This run uses the IHP SG13G2 PDK with a modified .lib file. The gates' delay, capacitance and power values were changed, so the results differ from those of the original IHP SG13G2. The other PDK files (.lef, .gds, wire RC) are unchanged.

===== config.mk =====
export PLATFORM = ihp-sg13g2
export DESIGN_NAME = branch_pc_control
export DESIGN_NICKNAME = d
export VERILOG_FILES = /design/src/rtl/branch_pc_control_pkg.sv /design/src/rtl/branch_pc_control_target.sv /design/src/rtl/branch_pc_control.sv
export SDC_FILE = /design/constraint.sdc
export NUM_CORES = 1
export LEC_CHECK = 0
export BUFFER_PORTS_ARGS = -buffer_cell sg13g2_buf_2
export CAP_MARGIN = 20
export CORE_MARGIN = 25
export CORE_UTILIZATION = 45
export CTS_CLUSTER_SIZE = 4
export DETAILED_ROUTE_END_ITERATION = 8
export HOLD_SLACK_MARGIN = 0.08
export LIB_FILES = /design/modified/sg13g2_stdcell_typ_1p20V_25C.lib
export PLACE_DENSITY = 0.7
export SLEW_MARGIN = 25
export SYNTH_ARGS = -nofsm -noshare
export SYNTH_HDL_FRONTEND = slang
export SYNTH_SLANG_ARGS = --single-unit

===== constraint.sdc =====
create_clock -name i_clock -period 1.95 [get_ports i_clock]
set_input_delay 0.39 -clock i_clock [delete_from_list [all_inputs] [get_ports i_clock]]
set_output_delay 0.39 -clock i_clock [all_outputs]
set_load 0.1 [all_outputs]

===== src/rtl/branch_pc_control_pkg.sv =====
// rtl/branch_pc_control_pkg.sv - branch flag, ID-state and PC increment constants
package branch_pc_control_pkg;

    // Branch flag encodings driven by the decoder
    localparam logic [2:0] FLAG_NONE = 3'b000;
    localparam logic [2:0] FLAG_JR   = 3'b001;
    localparam logic [2:0] FLAG_JALR = 3'b010;
    localparam logic [2:0] FLAG_BEQ  = 3'b011;
    localparam logic [2:0] FLAG_BNE  = 3'b100;
    localparam logic [2:0] FLAG_J    = 3'b101;

    // ID-stage state encodings
    localparam logic [1:0] ST_RUN    = 2'd0;
    localparam logic [1:0] ST_BUBBLE = 2'd1;
    localparam logic [1:0] ST_HALT   = 2'd2;

    localparam int PC_INCREMENT = 4;

endpackage


===== src/rtl/branch_pc_control_target.sv =====
// rtl/branch_pc_control_target.sv - combinational branch/jump resolution in ID
module branch_target_calc
    import branch_pc_control_pkg::*;
#(
    parameter int CANT_BITS_PC                       = 32,
    parameter int CANT_BITS_REGISTROS                = 32,
    parameter int CANT_BITS_IMMEDIATE                = 16,
    parameter int CANT_BITS_INSTRUCTION_INDEX_BRANCH = 26,
    parameter int CANT_BITS_FLAG_BRANCH              = 3
) (
    input  logic [CANT_BITS_FLAG_BRANCH-1:0]              i_flag_branch,
    input  logic [CANT_BITS_REGISTROS-1:0]                i_dato_reg_A,
    input  logic [CANT_BITS_REGISTROS-1:0]                i_dato_reg_B,
    input  logic [CANT_BITS_IMMEDIATE-1:0]                i_immediate,
    input  logic [CANT_BITS_INSTRUCTION_INDEX_BRANCH-1:0] i_instruction_index_branch,
    input  logic [CANT_BITS_PC-1:0]                       i_pc4,
    output logic                                          o_taken,
    output logic [CANT_BITS_PC-1:0]                       o_target
);

    localparam int UPPER_BITS = CANT_BITS_PC - CANT_BITS_INSTRUCTION_INDEX_BRANCH - 2;

    logic [CANT_BITS_PC-1:0] imm_ext;
    logic [CANT_BITS_PC-1:0] rel_target;
    logic [CANT_BITS_PC-1:0] abs_target;

    assign imm_ext    = {{(CANT_BITS_PC-CANT_BITS_IMMEDIATE){i_immediate[CANT_BITS_IMMEDIATE-1]}},
                         i_immediate};
    // Offsets are in words; the add wraps modulo 2^PC width
    assign rel_target = i_pc4 + (imm_ext << 2);
    assign abs_target = {i_pc4[CANT_BITS_PC-1 -: UPPER_BITS], i_instruction_index_branch, 2'b00};

    always_comb begin
        o_taken  = 1'b0;
        o_target = i_pc4;
        case (i_flag_branch)
            FLAG_JR, FLAG_JALR: begin
                o_taken  = 1'b1;
                o_target = i_dato_reg_A[CANT_BITS_PC-1:0];
            end
            FLAG_BEQ: begin
                o_taken  = (i_dato_reg_A == i_dato_reg_B);
                o_target = rel_target;
            end
            FLAG_BNE: begin
                o_taken  = (i_dato_reg_A != i_dato_reg_B);
                o_target = rel_target;
            end
            FLAG_J: begin
                o_taken  = 1'b1;
                o_target = abs_target;
            end
            default: begin
                o_taken  = 1'b0;
                o_target = i_pc4;
            end
        endcase
    end

endmodule


===== src/rtl/branch_pc_control.sv =====
// rtl/branch_pc_control.sv - ID-stage branch resolution, PC ownership and ID validity
module branch_pc_control
    import branch_pc_control_pkg::*;
#(
    parameter int CANT_BITS_PC                       = 32,
    parameter int CANT_BITS_REGISTROS                = 32,
    parameter int CANT_BITS_IMMEDIATE                = 16,
    parameter int CANT_BITS_INSTRUCTION_INDEX_BRANCH = 26,
    parameter int CANT_BITS_FLAG_BRANCH              = 3,
    parameter logic [CANT_BITS_PC-1:0] PC_INICIAL    = '0
) (
    input  logic                                          i_clock,
    input  logic                                          i_reset,
    input  logic                                          i_enable,
    input  logic                                          i_stall,
    input  logic                                          i_halt,
    input  logic [CANT_BITS_FLAG_BRANCH-1:0]              i_flag_branch,
    input  logic [CANT_BITS_IMMEDIATE-1:0]                i_immediate,
    input  logic [CANT_BITS_INSTRUCTION_INDEX_BRANCH-1:0] i_instruction_index_branch,
    input  logic [CANT_BITS_REGISTROS-1:0]                i_dato_reg_A,
    input  logic [CANT_BITS_REGISTROS-1:0]                i_dato_reg_B,
    output logic [CANT_BITS_PC-1:0]                       o_pc,
    output logic [CANT_BITS_PC-1:0]                       o_pc_id_plus4,
    output logic                                          o_valid_id,
    output logic                                          o_branch_taken,
    output logic                                          o_halted
);

    logic [CANT_BITS_PC-1:0] pc_q, pc_d;
    logic [CANT_BITS_PC-1:0] pc4_q, pc4_d;
    logic [1:0]              state_q, state_d;
    logic [CANT_BITS_PC-1:0] pc_plus4;
    logic [CANT_BITS_PC-1:0] target;
    logic                    taken;
    logic                    advance;

    branch_target_calc #(
        .CANT_BITS_PC                       (CANT_BITS_PC),
        .CANT_BITS_REGISTROS                (CANT_BITS_REGISTROS),
        .CANT_BITS_IMMEDIATE                (CANT_BITS_IMMEDIATE),
        .CANT_BITS_INSTRUCTION_INDEX_BRANCH (CANT_BITS_INSTRUCTION_INDEX_BRANCH),
        .CANT_BITS_FLAG_BRANCH              (CANT_BITS_FLAG_BRANCH)
    ) u_target (
        .i_flag_branch              (i_flag_branch),
        .i_dato_reg_A               (i_dato_reg_A),
        .i_dato_reg_B               (i_dato_reg_B),
        .i_immediate                (i_immediate),
        .i_instruction_index_branch (i_instruction_index_branch),
        .i_pc4                      (pc4_q),
        .o_taken                    (taken),
        .o_target                   (target)
    );

    assign pc_plus4       = pc_q + CANT_BITS_PC'(PC_INCREMENT);
    assign advance        = i_enable & ~i_stall;
    assign o_branch_taken = taken & (state_q == ST_RUN) & advance & ~i_halt;

    always_comb begin
        pc_d    = pc_q;
        pc4_d   = pc4_q;
        state_d = state_q;
        if (advance) begin
            case (state_q)
                ST_RUN: begin
                    // Halt wins over any branch decoded alongside it
                    if (i_halt) begin
                        state_d = ST_HALT;
                    end else if (taken) begin
                        pc_d    = target;
                        pc4_d   = pc_plus4;
                        state_d = ST_BUBBLE;
                    end else begin
                        pc_d  = pc_plus4;
                        pc4_d = pc_plus4;
                    end
                end
                ST_BUBBLE: begin
                    pc_d    = pc_plus4;
                    pc4_d   = pc_plus4;
                    state_d = ST_RUN;
                end
                ST_HALT: state_d = ST_HALT;
                default: state_d = ST_BUBBLE;
            endcase
        end
    end

    always_ff @(posedge i_clock or negedge i_reset) begin
        if (!i_reset) begin
            pc_q    <= PC_INICIAL;
            pc4_q   <= PC_INICIAL;
            state_q <= ST_BUBBLE;
        end else begin
            pc_q    <= pc_d;
            pc4_q   <= pc4_d;
            state_q <= state_d;
        end
    end

    assign o_pc          = pc_q;
    assign o_pc_id_plus4 = pc4_q;
    assign o_valid_id    = (state_q == ST_RUN);
    assign o_halted      = (state_q == ST_HALT);

endmodule


===== ihp-sg13g2_excerpts/config.mk =====
# From ihp-sg13g2/config.mk (excerpt)
# A value set with ?= is a default, which the design's own settings replace.
export DONT_USE_CELLS += \
sg13g2_lgcp_1 \
sg13g2_sighold \
sg13g2_slgcp_1 \
sg13g2_dfrbp_2
export IO_PLACER_V ?= Metal2
export IO_PLACER_H ?= Metal3
export CORE_MARGIN ?= 17.5
export PLACE_DENSITY ?= 0.65
export MIN_ROUTING_LAYER    ?= Metal2
export MAX_ROUTING_LAYER    ?= Metal5

===== ihp-sg13g2_excerpts/tech.lef =====
# From ihp-sg13g2/lef/sg13g2_tech.lef (excerpt)
LAYER Metal1
  TYPE ROUTING ;
  DIRECTION HORIZONTAL ;
  PITCH 0.42 ;
  WIDTH 0.16 ;
END Metal1
LAYER Metal2
  TYPE ROUTING ;
  DIRECTION VERTICAL ;
  PITCH 0.48 ;
  WIDTH 0.20 ;
END Metal2
LAYER Metal3
  TYPE ROUTING ;
  DIRECTION HORIZONTAL ;
  PITCH 0.42 ;
  WIDTH 0.20 ;
END Metal3
LAYER Metal4
  TYPE ROUTING ;
  DIRECTION VERTICAL ;
  PITCH 0.48 ;
  WIDTH 0.20 ;
END Metal4
LAYER Metal5
  TYPE ROUTING ;
  DIRECTION HORIZONTAL ;
  PITCH 0.42 ;
  WIDTH 0.20 ;
END Metal5
# From ihp-sg13g2/lef/sg13g2_stdcell.lef (excerpt)
SITE CoreSite
  CLASS CORE ;
  SIZE 0.48 BY 3.78 ;
END CoreSite

===== ihp-sg13g2_excerpts/setRC.tcl =====
# From ihp-sg13g2/setRC.tcl (excerpt)
# kohm/um and pF/um, for estimates until the routed wires are extracted.
set_layer_rc -layer Metal2 -resistance 2.53519E-03 -capacitance 1.69121E-04
set_layer_rc -layer Metal3 -resistance 1.54329E-03 -capacitance 1.82832E-04
set_layer_rc -layer Metal4 -resistance 6.31424E-04 -capacitance 1.66454E-04
set_layer_rc -layer Metal5 -resistance 6.84051E-04 -capacitance 8.57431E-05
set_wire_rc -signal -resistance 2.07259E-03 -capacitance 1.73072E-04
set_wire_rc -clock -resistance 2.48603E-03 -capacitance 1.44812E-04

===== ihp-sg13g2_excerpts/modified/cells.lib =====
/* modified .lib (not the original values) */
/* An excerpt, not the whole library; the values are the modified ones that the flow read. Cells:
   for some kinds of gate, the type with the most total area after synthesis of run 1. It also
   covers part of the worst setup path after layout of run 1. Delay tables are given for some arcs
   of that path, cut to the rows and columns near its slews and loads. The other tables are samples,
   cut to their first index points. Other cells, attributes and tables are omitted. */
/* /design/modified/sg13g2_stdcell_typ_1p20V_25C.lib (modified) */
library (sg13g2_stdcell_typ_1p20V_25C) {
  delay_model : table_lookup;
  capacitive_load_unit (1,pf);
  leakage_power_unit : "1pW";
  time_unit : "1ns";
  voltage_unit : "1V";
  nom_voltage : 1.2;
  power_lut_template (POWER_7x7ds1) {
    variable_1 : input_transition_time;
    variable_2 : total_output_net_capacitance;
  }
  lu_table_template (TIMING_DELAY_7x7ds1) {
    variable_1 : input_net_transition;
    variable_2 : total_output_net_capacitance;
  }
  power_lut_template (passive_POWER_7x1ds1) {
    variable_1 : input_transition_time;
  }
  cell (sg13g2_a21oi_1) {
    area : 9.072;
    cell_leakage_power : 132.793;
    pin (Y) {
      direction : "output";
      function : "!((A1*A2)+B1)";
    }
    pin (A1) {
      direction : "input";
      capacitance : 0.00316462;
    }
    pin (A2) {
      direction : "input";
      capacitance : 0.00320196;
    }
    pin (B1) {
      direction : "input";
      capacitance : 0.0030222;
    }
  }
  cell (sg13g2_a21oi_2) {
    area : 14.5152;
    pin (Y) {
      direction : "output";
      function : "!((A1*A2)+B1)";
      timing () {
        related_pin : "A1";
        timing_sense : negative_unate;
        timing_type : combinational;
        cell_fall (TIMING_DELAY_7x7ds1) {
          index_1 ("0.174, 0.3294");
          index_2 ("0.001, 0.0468");
          values ( \
            "0.0782453, 0.206114", \
            "0.10083, 0.262741" \
          );
        }
      }
    }
    pin (A1) {
      direction : "input";
      capacitance : 0.00610369;
    }
    pin (A2) {
      direction : "input";
      capacitance : 0.00638429;
    }
    pin (B1) {
      direction : "input";
      capacitance : 0.00592212;
    }
  }
  cell (sg13g2_and2_1) {
    area : 9.072;
    cell_leakage_power : 88.0704;
    pin (X) {
      direction : "output";
      function : "(A*B)";
      timing () {
        related_pin : "A";
        timing_sense : positive_unate;
        timing_type : combinational;
        cell_rise (TIMING_DELAY_7x7ds1) {
          index_1 ("0.0186, 0.0966, 0.174");
          index_2 ("0.001, 0.0234, 0.039");
          values ( \
            "0.0702754, 0.143187, 0.189512", \
            "0.104396, 0.17834, 0.224584", \
            "0.126788, 0.201607, 0.248091" \
          );
        }
      }
    }
    pin (A) {
      direction : "input";
      capacitance : 0.00200862;
    }
    pin (B) {
      direction : "input";
      capacitance : 0.00200353;
    }
  }
  cell (sg13g2_buf_1) {
    area : 7.2576;
    cell_leakage_power : 98.1821;
    pin (X) {
      direction : "output";
      function : "A";
    }
    pin (A) {
      direction : "input";
      capacitance : 0.00217285;
    }
  }
  cell (sg13g2_buf_16) {
    area : 45.36;
    pin (X) {
      direction : "output";
      function : "A";
      timing () {
        related_pin : "A";
        timing_sense : positive_unate;
        timing_type : combinational;
        cell_rise (TIMING_DELAY_7x7ds1) {
          index_1 ("0.0186, 0.0966");
          index_2 ("0.001, 0.3744");
          values ( \
            "0.0486936, 0.11305", \
            "0.0814407, 0.146835" \
          );
        }
      }
    }
    pin (A) {
      direction : "input";
      capacitance : 0.0163679;
    }
  }
  cell (sg13g2_buf_8) {
    area : 23.5872;
    pin (X) {
      direction : "output";
      function : "A";
      timing () {
        related_pin : "A";
        timing_sense : positive_unate;
        timing_type : combinational;
        cell_fall (TIMING_DELAY_7x7ds1) {
          index_1 ("0.0186, 0.0966");
          index_2 ("0.001, 0.1872");
          values ( \
            "0.0548455, 0.111868", \
            "0.0871723, 0.145247" \
          );
        }
      }
    }
    pin (A) {
      direction : "input";
      capacitance : 0.00822315;
    }
  }
  cell (sg13g2_dfrbpq_1) {
    area : 48.9888;
    cell_leakage_power : 306.31;
    pin (Q) {
      direction : "output";
      function : "IQ";
      timing () {
        related_pin : "CLK";
        timing_sense : non_unate;
        timing_type : rising_edge;
        cell_rise (TIMING_DELAY_7x7ds1) {
          index_1 ("0.0186, 0.0966");
          index_2 ("0.001, 0.0234");
          values ( \
            "0.132865, 0.188323", \
            "0.164801, 0.220747" \
          );
        }
      }
    }
    pin (CLK) {
      direction : "input";
      capacitance : 0.00254811;
      internal_power () {
        rise_power (passive_POWER_7x1ds1) {
          index_1 ("0.0186, 0.0966");
          values ( \
            "0.0153551, 0.0148181" \
          );
        }
      }
    }
    pin (D) {
      direction : "input";
      capacitance : 0.00130605;
    }
    pin (RESET_B) {
      direction : "input";
      capacitance : 0.00467973;
    }
    ff (IQ,IQN) {
      clear : "RESET_B'";
      clocked_on : "CLK";
      next_state : "D";
    }
  }
  cell (sg13g2_inv_1) {
    area : 5.4432;
    cell_leakage_power : 54.1828;
    pin (Y) {
      direction : "output";
      function : "!(A)";
    }
    pin (A) {
      direction : "input";
      capacitance : 0.00215059;
    }
  }
  cell (sg13g2_inv_4) {
    area : 10.8864;
    pin (Y) {
      direction : "output";
      function : "!(A)";
      timing () {
        related_pin : "A";
        timing_sense : negative_unate;
        timing_type : combinational;
        cell_rise (TIMING_DELAY_7x7ds1) {
          index_1 ("0.0186, 0.0966, 0.174");
          index_2 ("0.001, 0.0936");
          values ( \
            "0.0132009, 0.0666836", \
            "0.0245421, 0.100191", \
            "0.029997, 0.126669" \
          );
        }
      }
    }
    pin (A) {
      direction : "input";
      capacitance : 0.00841583;
    }
  }
  cell (sg13g2_mux2_1) {
    area : 18.144;
    cell_leakage_power : 167.511;
    pin (X) {
      direction : "output";
      function : "(!S*A0)+(S*A1)";
      timing () {
        related_pin : "A0";
        timing_sense : positive_unate;
        timing_type : combinational;
        cell_rise (TIMING_DELAY_7x7ds1) {
          index_1 ("0.0186, 0.0966, 0.174");
          index_2 ("0.001, 0.0234");
          values ( \
            "0.0979808, 0.185564", \
            "0.142025, 0.230021", \
            "0.171996, 0.2611" \
          );
        }
      }
    }
    pin (A0) {
      direction : "input";
      capacitance : 0.0025303;
    }
    pin (A1) {
      direction : "input";
      capacitance : 0.002625;
    }
    pin (S) {
      direction : "input";
      capacitance : 0.00459578;
    }
  }
  cell (sg13g2_nand2_1) {
    area : 7.2576;
    cell_leakage_power : 73.121;
    pin (Y) {
      direction : "output";
      function : "!(A*B)";
    }
    pin (A) {
      direction : "input";
      capacitance : 0.00251076;
    }
    pin (B) {
      direction : "input";
      capacitance : 0.00259096;
    }
  }
  cell (sg13g2_nand2_2) {
    area : 10.8864;
    pin (Y) {
      direction : "output";
      function : "!(A*B)";
      timing () {
        related_pin : "B";
        timing_sense : negative_unate;
        timing_type : combinational;
        cell_fall (TIMING_DELAY_7x7ds1) {
          index_1 ("0.0186, 0.0966");
          index_2 ("0.001, 0.0468, 0.078");
          values ( \
            "0.0271672, 0.10788, 0.161738", \
            "0.046458, 0.137824, 0.192262" \
          );
        }
      }
    }
    pin (A) {
      direction : "input";
      capacitance : 0.00486471;
    }
    pin (B) {
      direction : "input";
      capacitance : 0.00497042;
    }
  }
  cell (sg13g2_nor2_1) {
    area : 7.2576;
    cell_leakage_power : 92.8743;
    pin (Y) {
      direction : "output";
      function : "!(A+B)";
    }
    pin (A) {
      direction : "input";
      capacitance : 0.00294946;
    }
    pin (B) {
      direction : "input";
      capacitance : 0.00283149;
    }
  }
  cell (sg13g2_nor4_2) {
    area : 21.7728;
    pin (Y) {
      direction : "output";
      function : "!(A+B+C+D)";
      timing () {
        related_pin : "B";
        timing_sense : negative_unate;
        timing_type : combinational;
        cell_rise (TIMING_DELAY_7x7ds1) {
          index_1 ("0.0186, 0.0966");
          index_2 ("0.001, 0.0468, 0.078");
          values ( \
            "0.115978, 0.415518, 0.616638", \
            "0.143631, 0.44462, 0.646142" \
          );
        }
      }
    }
    pin (A) {
      direction : "input";
      capacitance : 0.00558611;
    }
    pin (B) {
      direction : "input";
      capacitance : 0.00554565;
    }
    pin (C) {
      direction : "input";
      capacitance : 0.0055019;
    }
    pin (D) {
      direction : "input";
      capacitance : 0.00536795;
    }
  }
  cell (sg13g2_o21ai_1) {
    area : 9.072;
    cell_leakage_power : 106.378;
    pin (Y) {
      direction : "output";
      function : "!((A1+A2)*B1)";
      timing () {
        related_pin : "A1";
        timing_sense : negative_unate;
        timing_type : combinational;
        cell_rise (TIMING_DELAY_7x7ds1) {
          index_1 ("0.0186, 0.0966");
          index_2 ("0.001, 0.0234, 0.039");
          values ( \
            "0.0675099, 0.225863, 0.334294", \
            "0.0963018, 0.258592, 0.367309" \
          );
        }
      }
      internal_power () {
        related_pin : "B1";
        rise_power (POWER_7x7ds1) {
          index_1 ("0.0186, 0.0966, 0.174");
          index_2 ("0.001, 0.0234");
          values ( \
            "0.001519, 0.00197964", \
            "0.00138144, 0.00176794", \
            "0.00151444, 0.00163819" \
          );
        }
      }
    }
    pin (A1) {
      direction : "input";
      capacitance : 0.00316926;
    }
    pin (A2) {
      direction : "input";
      capacitance : 0.00314016;
    }
    pin (B1) {
      direction : "input";
      capacitance : 0.00301705;
    }
  }
  cell (sg13g2_or2_1) {
    area : 9.072;
    cell_leakage_power : 78.1286;
    pin (X) {
      direction : "output";
      function : "(A+B)";
      timing () {
        related_pin : "A";
        timing_sense : positive_unate;
        timing_type : combinational;
        cell_rise (TIMING_DELAY_7x7ds1) {
          index_1 ("0.0186, 0.0966, 0.174");
          index_2 ("0.001, 0.0234");
          values ( \
            "0.0462207, 0.10032", \
            "0.0766949, 0.131223", \
            "0.0963475, 0.151588" \
          );
        }
      }
    }
    pin (A) {
      direction : "input";
      capacitance : 0.00182687;
    }
    pin (B) {
      direction : "input";
      capacitance : 0.00169987;
    }
  }
  cell (sg13g2_xnor2_1) {
    area : 14.5152;
    cell_leakage_power : 194.767;
    pin (Y) {
      direction : "output";
      function : "!(A^B)";
      timing () {
        related_pin : "A";
        timing_sense : non_unate;
        timing_type : combinational;
        cell_rise (TIMING_DELAY_7x7ds1) {
          index_1 ("0.0186, 0.0966");
          index_2 ("0.0234, 0.039");
          values ( \
            "0.231155, 0.34267", \
            "0.271043, 0.38301" \
          );
        }
      }
      internal_power () {
        related_pin : "B";
        rise_power (POWER_7x7ds1) {
          index_1 ("0.0186, 0.0966, 0.174");
          index_2 ("0.001, 0.0234, 0.039");
          values ( \
            "0.0104206, 0.0103773, 0.0101409", \
            "0.00997889, 0.0101854, 0.0101352", \
            "0.0099862, 0.0102037, 0.0101316" \
          );
        }
      }
    }
    pin (A) {
      direction : "input";
      capacitance : 0.0059591;
    }
    pin (B) {
      direction : "input";
      capacitance : 0.00539361;
    }
  }
}

(results with the modified .lib)
* Cells and area after synthesis of run 1, for the excerpt's cell types
** Instances and area
- dfrbpq_1 :: number 66, total area 3233.3 µm²
- xnor2_1 :: number 77, total area 1117.7 µm²
- o21ai_1 :: number 98, total area 889.1 µm²
- nand2_1 :: number 88, total area 638.7 µm²
- a21oi_1 :: number 53, total area 480.8 µm²
- buf_1 :: number 66, total area 479.0 µm²
- nor2_1 :: number 57, total area 413.7 µm²
- and2_1 :: number 28, total area 254.0 µm²
- mux2_1 :: number 13, total area 235.9 µm²
- nor4_2 :: number 10, total area 217.7 µm²
- buf_8 :: number 9, total area 212.3 µm²
- inv_1 :: number 36, total area 196.0 µm²
- or2_1 :: number 12, total area 108.9 µm²
- a21oi_2 :: number 2, total area 29.0 µm²
- nand2_2 :: number 1, total area 10.9 µm²
- types not in the excerpt (19) :: number 265, total area 3030.4 µm²
- all cells :: number 881, total area 11547.2 µm²

* Worst setup path after layout of run 1, arc by arc
Extracted parasitics: loads include the wires, and delays are computed at the effective capacitance, not at the whole load.
** Start of the path
- Path type :: input port to output port
- Arrival at the input port :: 0.3900 ns
** Arc by arc
- buf_8 :: timing arc A to X, edge in and out fall to fall, input wire delay 0.0002 ns, input transition 0.0004 ns, load capacitance 0.0098 pF, cell delay 0.0499 ns
- xnor2_1 :: timing arc A to Y, edge in and out fall to rise, input wire delay 0.0001 ns, input transition 0.0162 ns, load capacitance 0.0235 pF, cell delay 0.2305 ns
- nand4_1 :: timing arc B to Y, edge in and out rise to fall, input wire delay 0.0008 ns, input transition 0.2670 ns, load capacitance 0.0136 pF, cell delay 0.2034 ns
- nor4_2 :: timing arc D to Y, edge in and out fall to rise, input wire delay 0.0004 ns, input transition 0.1636 ns, load capacitance 0.0140 pF, cell delay 0.1998 ns
- a21oi_2 :: timing arc A1 to Y, edge in and out rise to fall, input wire delay 0.0002 ns, input transition 0.2011 ns, load capacitance 0.0091 pF, cell delay 0.1058 ns
- nor4_2 :: timing arc B to Y, edge in and out fall to rise, input wire delay 0.0000 ns, input transition 0.0717 ns, load capacitance 0.0077 pF, cell delay 0.1790 ns
- buf_2 :: timing arc A to X, edge in and out rise to rise, input wire delay 0.0001 ns, input transition 0.1417 ns, load capacitance 0.0090 pF, cell delay 0.1045 ns
- nand2_2 :: timing arc B to Y, edge in and out rise to fall, input wire delay 0.0000 ns, input transition 0.0302 ns, load capacitance 0.0112 pF, cell delay 0.0484 ns
- inv_4 :: timing arc A to Y, edge in and out fall to rise, input wire delay 0.0000 ns, input transition 0.0530 ns, load capacitance 0.0214 pF, cell delay 0.0320 ns
- buf_16 :: timing arc A to X, edge in and out rise to rise, input wire delay 0.0003 ns, input transition 0.0268 ns, load capacitance 0.1132 pF, cell delay 0.0692 ns
** End of the path
- Arrival time :: 1.6192 ns
- Required time :: 1.5600 ns
- Setup slack :: -0.0592 ns

(results with the modified .lib)
==> results of run 1 <==
layout by cell type (no fill, tap or decap), drive strengths merged:
master / count
or3: 3
xor2: 15
or4: 7
nor3: 18
nor4: 19
and2: 28
nand2: 89
nand3: 33
nand4: 23
o21ai: 98
buf: 388
and3: 14
mux2: 13
nor2b: 14
dfrbpq: 66
xnor2: 77
nand3b: 5
nor2: 58
or2: 12
inv: 37
a22oi: 39
nand2b: 12
and4: 8
a221oi: 25
a21o: 19
a21oi: 55
cell families after synthesis:
group,Yosys count
AO/OA/AOI/OAI,236
XOR/XNOR,92
buffers and inverters,131
flip-flops,66
multiplexers,13
AND/OR/NAND/NOR,343
worst max-delay path: stages:
cell	delay (ps)
buf_8	50
xnor2_1	230
nand4_1	200
nor4_2	200
a21oi_2	110
nor4_2	180
buf_2	100
nand2_2	50
inv_4	30
buf_16	70
metal layers:
metal | share of wire | vias up | GRT usage | wire length, um
Metal1 | - | 3702 | - | -
Metal2 | 0.49 | 3360 | 0.2445 | 17010
Metal3 | 0.46 | 230 | 0.1695 | 16070
Metal4 | 0.047 | 4 | 0.004009 | 1631
Metal5 | 0.00075 | - | 0 | 26
per-stage QoR:
step | cell area (um^2) | setup TNS (ps)
after floorplan | 11570 | -134.2
after global placement | 13670 | -3914
after detailed placement | 13670 | -5298
after CTS | 14630 | -48.81
after global routing | 14820 | -472.0
final | 14820 | -71.17
sequential cells by signal (all words and copies together) (netlist names):
signal	flops
o_pc	32
state_q	2
o_pc_id_plus4	32
final cells by class:
type                    instances  area [um^2]
clock buffers                  31        876.4
clock inverters                 1        5.443
fillers                      1417         9879
inverters                      36        201.4
multi-input cells             684         7259
flip-flops and latches         66         3250
repair buffers                357         3226
how the worst min path moves through the flow:
stage / cells after the start / slack [ps] / startpoint / end
floorplan: 2 / 250 / state_q[1] / state_q[1]
global placement: 2 / 240 / o_pc_id_plus4[28] / o_pc_id_plus4[28]
detailed placement: 2 / 240 / o_pc_id_plus4[28] / o_pc_id_plus4[28]
CTS: 2 / 240 / o_pc_id_plus4[28] / o_pc_id_plus4[28]
global route: 2 / 270 / o_pc_id_plus4[28] / o_pc_id_plus4[28]
finish: 2 / 240 / o_pc_id_plus4[28] / o_pc_id_plus4[28]
power by group through the flow:
stage          Sequential, mW  Combinational (mW)  Clock (mW)
6_report                 4.28                5.38        2.02
4_1_cts                  4.27                5.34        2.04
3_3_place_gp             4.28                5.27           0
3_5_place_dp             4.29                5.32           0
2_1_floorplan            5.95                2.37           0
5_1_grt                  4.36                5.70        2.10
repair_timing:
item,4_1_cts,5_1_grt
resized for setup,6,19
pin swaps,7,7
setup buffers,3,6
setup endpoints to repair,1,25
==> results.py, run 1 <==
metrics = {
    "sta": {
        "drv_fanout": 1,
        "setup_slack_ps": -59.15,
        "period_needed_ps": 2009,
        "skew_ps": 30.30,
        "fin_crit_sh": 1.030,
        "relSlewSlack": 0.8644,
        "setup_violations": 2,
        "grt_setup_unrepaired": "true",
        "hold_viol": 0,
        "slew_violations": 0,
        "max_freq_ghz": 0.4977,
        "hold_ws_ps": 240.7,
        "tightestPinTransition_ps": 340.0,
    },
    "die": {
        "taps": 0,
        "die_x_um": 210.2,
        "num_rows": 41,
        "start_util": 0.4676,
        "io_pins": 181,
        "die_area_um2": 44180,
        "die_h_um": 210.2,
        "core_area_um2": 24700,
    },
    "clocking": {
        "clock_sinks": 66,
        "cts-root-buf": "buf_8",
        "cts_tree": "built",
        "cts_buffers": 17,
        "cts.clk_slew.worst_paths_ps": 20,
        "cts.path.max_buffers": 2,
        "cts-hold-fix-buffers": 0,
        "clk_latency_ps": 270,
        "htreeDepth": 4,
    },
    "placement": {
        "place_inst": 1134,
        "io_buffers": 180,
        "pre_cts_slack_ps": -258.3,
        "dpl.hpwl_um": 29110,
        "gp_congestion": 0.6025,
    },
    "finish": {
        "final_nets": 1276,
        "final_util": 0.6000,
        "drive_gt1_frac": 0.2391,
        "area_growth_pct": 28.31,
        "n_antenna_cell": 0,
        "fin_cells": 1175,
    },
    "yosys": {
        "synth_compound_area_frac": 0.2101,
        "synth_top_cell_by_area": "dfrbpq_1",
        "ys_top_cells_by_count": "o21ai_1, nand2_1, xnor2_1, buf_1, dfrbpq_1",
        "syn_area_um2": 11550,
        "synth_cell_types": 34,
        "yosysMostFrequentCell": "o21ai_1",
        "synth_comb_area_leader": "simple AND/OR/NAND/NOR gates",
        "ys.flop_type": "dfrbpq_1",
        "netlist_instances": 881,
        "synth-seq-cells": 66,
        "synth-xor-area-share": 0.1156,
        "yosysSeqAreaShare": 0.2800,
        "syn_nets": 995,
        "synth_area_leaders": "dfrbpq_1, xnor2_1, o21ai_1",
        "synthMuxAreaShare": 0.02043,
        "syn_area_per_cell_um2": 13.11,
        "ys_warn_count": 1,
        "synth-simple-area-share": 0.2789,
        "yosysTopAreaCellShare": 0.2800,
    },
    "status": {
        "status": "complete, but fails checks",
        "violations": "max-fanout violations, negative setup slack",
    },
    "global_route": {
        "grt_overflow": 0,
        "grt_use_total": 0.1025,
        "grt_pass1_wl_um": 51670,
        "grt_max_degree": 17,
        "grt_pass1_vias": 7187,
        "antenna_found_initial": 0,
    },
    "hold_path": {
        "hold_path.class": "flop to flop",
    },
    "critical_path": {
        "reg2reg_slack_ps": 130,
        "reg2reg_to": "o_pc[31]",
        "path_max_fanout": 2,
        "start_kind": "input port",
        "critical_path_class": "input port to output port",
        "crit_path_end": "o_branch_taken",
        "worstPathRequired_ps": 1560,
        "r2r_cells": 10,
        "r2r-start": "o_pc_id_plus4[12]",
        "arrival_ps": 1620,
        "endpoint_kind": "output port",
        "crit_start": "i_dato_reg_B[21]",
    },
    "power_and_ir_drop": {
        "total_power_mw": 11.67,
        "clkPwrFrac": 0.173,
        "power.density_cell_area_nw_per_um2": 787.5,
        "vdd_drop_max_uv": 31720,
        "p_switching_mw": 4.695,
        "p_leak_nw": 787.0,
        "p_comb_frac": 0.461,
        "p_int_mw": 6.974,
        "pwr-share-seq": 0.366,
        "p_sw_frac": 0.4023,
    },
    "drt": {
        "drc": 0,
        "avgRoutedWirePerCell_um": 29.57,
        "drt_iter0_drc": 474,
        "drt_pass1_iterations": 4,
        "vias": 7296,
        "totalWireLength_um": 34740,
        "viasPerCell": 6.209,
        "ant_nets": 0,
    },
    "run": {
        "max-cap-violations": 0,
    },
}
Note: power is estimated with default switching activity, not from simulation.
==> run 2, diff against run 1 <==
--- a/config.mk
+++ b/config.mk
@@ -5,6 +5,7 @@
 export SDC_FILE = /design/constraint.sdc
 export NUM_CORES = 1
 export LEC_CHECK = 0
+export ABC_AREA = 1
 export BUFFER_PORTS_ARGS = -buffer_cell sg13g2_buf_2
 export CAP_MARGIN = 20
 export CORE_MARGIN = 25
@@ -13,7 +14,7 @@
 export DETAILED_ROUTE_END_ITERATION = 8
 export HOLD_SLACK_MARGIN = 0.08
 export LIB_FILES = /design/modified/sg13g2_stdcell_typ_1p20V_25C.lib
-export PLACE_DENSITY = 0.7
+export PLACE_DENSITY = 0.72
 export SLEW_MARGIN = 25
 export SYNTH_ARGS = -nofsm -noshare
 export SYNTH_HDL_FRONTEND = slang
(results with the modified .lib)
==> run 2 against run 1 <==
Worst setup slack worse by 380 ps. Largest cell class unchanged. Critical path type is now flop to flop. First-iteration DRC count rose by 6.1%. The run still ends with max-fanout violations, negative setup slack unresolved. Synthesized cell count increased by 1.1%. Power shrank 0.82%. Highest routed layer unchanged. Register-to-register slack lost 570 ps. Clock-buffer cell count stayed put. Global-route usage increased by 0.56 points. Clock skew shrank 19 ps. Sequential cell count is the same. Routed wire length decreased by 4.8%.
==> results.py, run 2 <==
metrics = {
    "sta": {
        "max_freq_ghz": 0.4192,
        "hold_viol": 0,
        "slew_violations": 0,
        "setup_violations": 29,
        "period_needed_ps": 2385,
        "drv_fanout": 1,
        "fin_crit_sh": 1.223,
        "setup_slack_ps": -435.4,
        "grt_setup_unrepaired": "true",
        "relSlewSlack": 0.8603,
        "tightestPinTransition_ps": 350.3,
        "skew_ps": 10.86,
    },
    "critical_path": {
        "cp_common_cell": "buf_1",
        "start_kind": "flop",
        "crit_buf_inv": 24,
        "r2r_cells": 31,
        "path_max_fanout": 2,
        "worstPathRequired_ps": 2070,
        "endpoint_kind": "flop",
        "crit_family": "buffers and inverters",
        "reg2reg_to": "o_pc[7]",
        "crit_start": "o_pc[2]",
        "arrival_ps": 2510,
        "cpMaxStageDelayCell": "xnor2_1",
        "critical_path_class": "flop to flop",
        "r2r-start": "o_pc[2]",
        "slowest_delay_ps": 160,
        "reg2reg_slack_ps": -440,
    },
    "yosys": {
        "synth_area_leaders": "dfrbpq_1, nand2_1, nand3_1",
        "synth_cell_types": 28,
        "ys.flop_type": "dfrbpq_1",
        "yosysTopAreaCellShare": 0.3141,
        "syn_nets": 1005,
        "yosysMostFrequentCell": "nand2_1",
        "syn_area_per_cell_um2": 11.55,
        "ys_top_cells_by_count": "nand2_1, inv_1, nand3_1, o21ai_1, dfrbpq_1",
        "syn_area_um2": 10290,
        "synth_top_cell_by_area": "dfrbpq_1",
        "ys_warn_count": 1,
        "yosysSeqAreaShare": 0.3141,
        "netlist_instances": 891,
        "synth-seq-cells": 66,
    },
    "placement": {
        "dpl.hpwl_um": 25800,
        "io_buffers": 180,
        "gp_congestion": 0.5787,
        "placed_cell_area_um2": 12620,
    },
    "power_and_ir_drop": {
        "vdd_drop_max_uv": 49720,
        "power.density_cell_area_nw_per_um2": 818.1,
        "p_leak_nw": 652.0,
        "total_power_mw": 11.57,
    },
    "clocking": {
        "clk_latency_ps": 250,
        "cts_tree": "built",
        "cts.path.max_buffers": 2,
        "cts.clk_slew.worst_paths_ps": 20,
        "cts-root-buf": "buf_8",
        "htreeDepth": 4,
        "clock_sinks": 66,
        "cts_buffers": 17,
        "cts-hold-fix-buffers": 0,
    },
    "die": {
        "start_util": 0.4633,
        "die_x_um": 201.2,
        "core_area_um2": 22220,
        "io_pins": 181,
        "die_area_um2": 40500,
        "die_h_um": 201.2,
        "taps": 0,
        "num_rows": 39,
    },
    "finish": {
        "final_util": 0.6367,
        "mostFrequentLayoutCell": "nand2_1",
        "finish.instance_area_um2": 14150,
        "nFillCells": 1210,
        "n_antenna_cell": 0,
        "area_growth_pct": 37.44,
        "seq_area_um2": 3241,
        "multiInputGateArea_um2": 6089,
        "final_nets": 1360,
        "drive_gt1_frac": 0.2146,
        "final_cell_mix": "nand2_1, buf_2, buf_1",
    },
    "global_route": {
        "grt_use_total": 0.1082,
        "antenna_found_initial": 0,
        "grt_overflow": 0,
        "grt_max_degree": 17,
        "grt_pass1_wl_um": 48910,
        "grt_pass1_vias": 7080,
    },
    "hold_path": {
        "min-delay-start": "o_pc[28]",
        "hold_end": "o_pc[28]",
        "whs_path_depth": 2,
        "hold_path.class": "flop to flop",
    },
    "drt": {
        "vias": 7167,
        "drt_iter0_drc": 503,
        "drc": 0,
        "avgRoutedWirePerCell_um": 26.29,
        "totalWireLength_um": 33080,
        "viasPerCell": 5.697,
        "ant_nets": 0,
        "drt_pass1_iterations": 4,
    },
    "status": {
        "violations": "max-fanout violations, negative setup slack",
        "status": "complete, but fails checks",
    },
    "run": {
        "max-cap-violations": 0,
    },
}
-- run 2: changes by cell type after synthesis, sizes merged, moves of 17 or more --
cell    change
nand2     +170
inv        +93
nand3      +76
buf        -57
a21oi      -43
a22oi      -39
nor2       -35
nand2b     +25
and2       -24
o21ai      -23
xnor2      -19
a221oi     -17
-- run 2: worst register-to-register path, delay by kind of cell, from the launching register on --
family,cells,stage delay (ps)
AND/OR/NAND/NOR,5,430
XOR/XNOR,1,160
buffers and inverters,24,1440
AO/OA/AOI/OAI,1,70
flip-flops,1,150
-- run 2: report_power, final --
group,switching (mW),total [mW],internal [mW]
clock network,0.516,2.02,1.51
registers,0.366,4.11,3.74
logic,3.77,5.45,1.67
-- run 2: through the flow --
step           worst slack (ps)  hold WS (ps)  instances  TNS [ps]
3_5_place_dp             -221.0         250.6       1160     -2844
4_1_cts                  -184.5         266.3       1273     -2960
2_1_floorplan            -417.8         244.1        891     -4320
6_report                 -435.4         263.8       1258     -6403
3_3_place_gp             -98.90         245.7       1160    -732.4
5_1_grt                  -585.4         281.6       1258    -12510
-- run 2: kinds of logic after synthesis --
logic type,Yosys count,synth area share
XOR/XNOR,61,0.08602
multiplexers,6,0.01058
buffers and inverters,168,0.09907
AND/OR/NAND/NOR,484,0.3887
AO/OA/AOI/OAI,106,0.1015
flip-flops,66,0.3141
-- run 2: final cells by class --
class | count | share of cell area
multi-input combinational | 657 | 0.4304
timing repair buffer | 375 | 0.2278
inverter | 129 | 0.05079
sequential | 66 | 0.2291
clock buffer | 31 | 0.06195
-- run 2: worst max-delay path by stage --
stage	end	slack (ps)	cells past startpoint
2_1_floorplan	o_pc[30]	-420	27
3_3_place_gp	o_pc[30]	-100	27
3_5_place_dp	o_pc[30]	-220	27
4_1_cts	o_pc[30]	-180	28
5_1_grt	o_pc[31]	-590	27
6_report	o_pc[7]	-440	31
-- run 2: metal layers --
metal / routed length (um) / GRT usage / vias up
Metal1: - / - / 3620
Metal2: 16040 / 0.2589 / 3246
Metal3: 15070 / 0.1774 / 293
Metal4: 1875 / 0.005527 / 8
Metal5: 89 / 0 / -
-- run 2: what timing repair did --
item	4_1_cts	5_1_grt
resized for setup	14	13
setup buffers	82	39
cloned	0	0
endpoints found under the setup margin	16	45
pin swaps	14	21
==> run 3, diff against run 2 <==
--- a/config.mk
+++ b/config.mk
@@ -5,7 +5,6 @@
 export SDC_FILE = /design/constraint.sdc
 export NUM_CORES = 1
 export LEC_CHECK = 0
-export ABC_AREA = 1
 export BUFFER_PORTS_ARGS = -buffer_cell sg13g2_buf_2
 export CAP_MARGIN = 20
 export CORE_MARGIN = 25
@@ -14,7 +13,7 @@
 export DETAILED_ROUTE_END_ITERATION = 8
 export HOLD_SLACK_MARGIN = 0.08
 export LIB_FILES = /design/modified/sg13g2_stdcell_typ_1p20V_25C.lib
-export PLACE_DENSITY = 0.72
+export PLACE_DENSITY = 0.7
 export SLEW_MARGIN = 25
 export SYNTH_ARGS = -nofsm -noshare
 export SYNTH_HDL_FRONTEND = slang
==> constraint.sdc (replaced) <==
create_clock -name i_clock -period 1.95 [get_ports i_clock]
set_input_delay 0.39 -clock i_clock [delete_from_list [all_inputs] [get_ports i_clock]]
set_output_delay 0.39 -clock i_clock [all_outputs]
set_load 0.02 [all_outputs]
(results with the modified .lib)
==> run 3 against run 2 <==
The flow still finishes with violations (max-fanout violations, negative setup slack). Clock-buffer cell count stayed put. Core utilization down 3.1 points. Design area up 5.8%. Power shrank 13%. Non-clock buffer count is 2 higher. Combinational power decreased by 31%. Register-to-register slack improved by 580 ps. Worst setup slack improved by 410 ps. Sequential cell count did not move. Critical path type is now input port to output port. Largest cell class unchanged.
==> results.py, run 3 (synthesis results as in run 1) <==
metrics = {
    "global_route": {
        "grt_pass1_wl_um": 53010,
        "grt_overflow": 0,
        "grt_max_degree": 17,
        "antenna_found_initial": 0,
        "grt_use_total": 0.1054,
        "grt_pass1_vias": 7457,
    },
    "drt": {
        "wl_metal3_um": 16360,
        "totalWireLength_um": 35870,
        "drc": 0,
        "avgRoutedWirePerCell_um": 30.04,
        "vias": 7439,
        "drt-metal2-wl_um": 17800,
        "ant_nets": 0,
        "drt_pass1_iterations": 4,
        "drt_iter0_drc": 558,
        "wl_metal4_um": 1678,
        "viasPerCell": 6.230,
    },
    "power_and_ir_drop": {
        "p_switching_mw": 3.055,
        "p_sw_frac": 0.3042,
        "p_int_mw": 6.986,
        "p_comb_frac": 0.375,
        "power.density_cell_area_nw_per_um2": 671.0,
        "clkPwrFrac": 0.202,
        "p_leak_nw": 781.1,
        "vdd_drop_max_uv": 18730,
        "pwr-share-seq": 0.423,
    },
    "hold_path": {
        "min-delay-start": "o_pc_id_plus4[28]",
        "hold_path.class": "flop to flop",
        "hold_end": "o_pc_id_plus4[28]",
        "whs_path_depth": 2,
    },
    "status": {
        "violations": "max-fanout violations, negative setup slack",
        "status": "complete, but fails checks",
    },
    "die": {
        "start_util": 0.4676,
        "die_x_um": 210.2,
        "die_h_um": 210.2,
        "taps": 0,
        "core_area_um2": 24700,
        "io_pins": 181,
        "num_rows": 41,
        "die_area_um2": 44180,
    },
    "critical_path": {
        "endpoint_kind": "output port",
        "path_cells": "buf_2 -> xnor2_1 -> buf_2 -> nand4_1 -> nor4_2 -> a21oi_2 -> nor4_2 -> buf_8 -> nand2_2 -> inv_4 -> buf_8",
        "arrival_ps": 1590,
        "r2r-start": "o_pc[2]",
        "worstPathRequired_ps": 1560,
        "start_kind": "input port",
        "reg2reg_slack_ps": 140,
        "slowest_delay_ps": 220,
        "critical_path_class": "input port to output port",
        "r2r_cells": 10,
        "crit_family": "simple AND/OR/NAND/NOR gates",
        "crit_buf_inv": 5,
        "reg2reg_to": "o_pc[30]",
        "cpMaxStageDelayCell": "nor4_2",
        "path_max_fanout": 2,
    },
    "clocking": {
        "clock_sinks": 66,
        "cts.clk_slew.worst_paths_ps": 20,
        "cts_tree": "built",
        "clk_latency_ps": 250,
        "cts-hold-fix-buffers": 0,
        "cts-root-buf": "buf_8",
        "htreeDepth": 4,
        "cts_buffers": 17,
        "cts.path.max_buffers": 2,
    },
    "finish": {
        "final_nets": 1296,
        "final_cell_mix": "buf_2, buf_1, o21ai_1",
        "nFillCells": 1384,
        "drive_gt1_frac": 0.2353,
        "final_util": 0.6059,
        "finish.instance_area_um2": 14970,
        "mostFrequentLayoutCell": "buf_2",
        "area_growth_pct": 29.58,
        "n_antenna_cell": 0,
    },
    "sta": {
        "skew_ps": 4.558,
        "tightestPinTransition_ps": 347.8,
        "setup_violations": 1,
        "max_freq_ghz": 0.5057,
        "hold_viol": 0,
        "slew_violations": 0,
        "fin_crit_sh": 1.014,
        "setup_slack_ps": -27.43,
        "grt_setup_unrepaired": "true",
        "relSlewSlack": 0.8613,
        "period_needed_ps": 1977,
        "drv_fanout": 1,
    },
    "run": {
        "max-cap-violations": 0,
    },
    "placement": {
        "gp_congestion": 0.5903,
        "placed_cell_area_um2": 13820,
        "io_buffers": 180,
        "dpl.hpwl_um": 29860,
    },
}
## run 3: cell count changes in the layout (fill, tap and decap cells not counted), sizes merged, moves of 19 or more
cell	before	now
nand2	259	89
and2	4	28
a22oi	0	39
a21oi	12	55
nand2b	37	12
xnor2	58	77
o21ai	75	98
inv	129	36
nor2	23	58
nand3	109	33
## run 3: power groups by stage
stage	logic [mW]	clock network [mW]	registers, mW
floorplan	2.24	0	4.32
global placement	3.65	0	4.25
detailed placement	3.69	0	4.26
CTS	3.72	2.04	4.25
global route	4.10	2.10	4.33
finish	3.77	2.02	4.25
## run 3: worst max path at each step
stage	from	end	slack, ps	cells past startpoint
after global routing	i_dato_reg_B[11]	o_branch_taken	-120	11
final	i_dato_reg_A[17]	o_branch_taken	-30	11
after floorplan	o_pc[2]	o_pc[31]	40	16
after detailed placement	i_dato_reg_A[29]	o_pc[29]	-220	13
after CTS	i_dato_reg_A[17]	o_branch_taken	0.8	11
after global placement	i_dato_reg_A[29]	o_pc[27]	-210	13
## run 3: area by class of cell
| class | instances | area [um^2] | area share |
|---|---|---|---|
| timing repair buffer | 377 | 3393 | 0.2267 |
| sequential | 66 | 3233 | 0.2161 |
| clock buffer | 31 | 876.4 | 0.05856 |
| inverter | 36 | 201.4 | 0.01346 |
| multi-input combinational | 684 | 7261 | 0.4852 |
## run 3: what timing repair did
action	CTS	global route
resized for setup	6	26
pin swaps	7	14
endpoints found under the setup margin	1	26
setup buffers	5	3
## run 3: routing by layer
metal / share of wire / vias up / global-route usage
Metal1: - / 3747 / -
Metal2: 0.50 / 3431 / 0.2525
Metal3: 0.46 / 258 / 0.1752
Metal4: 0.047 / 3 / 0.001858
Metal5: 0.00092 / - / 0
## run 3: through the flow
step	hold WS, ps	setup WS [ps]	setup TNS (ps)	total power, mW	std cells
after floorplan	249.2	44.00	0	6.561	881
after global placement	237.8	-205.3	-3982	7.899	1157
after detailed placement	246.5	-219.3	-4738	7.946	1157
after CTS	252.9	0.7521	0	10.00	1192
after global routing	271.5	-120.9	-289.0	10.54	1194
final	256.1	-27.43	-27.43	10.04	1194
## run 3: worst register-to-register path, stage by stage, from the launching register on
cell and delay, ps:
dfrbpq_1 220, and3_1 180, and4_2 240, and4_1 220
and4_1 200, and3_1 170, buf_1 120, a21oi_1 80
o21ai_1 100, o21ai_1 70, a221oi_1 90
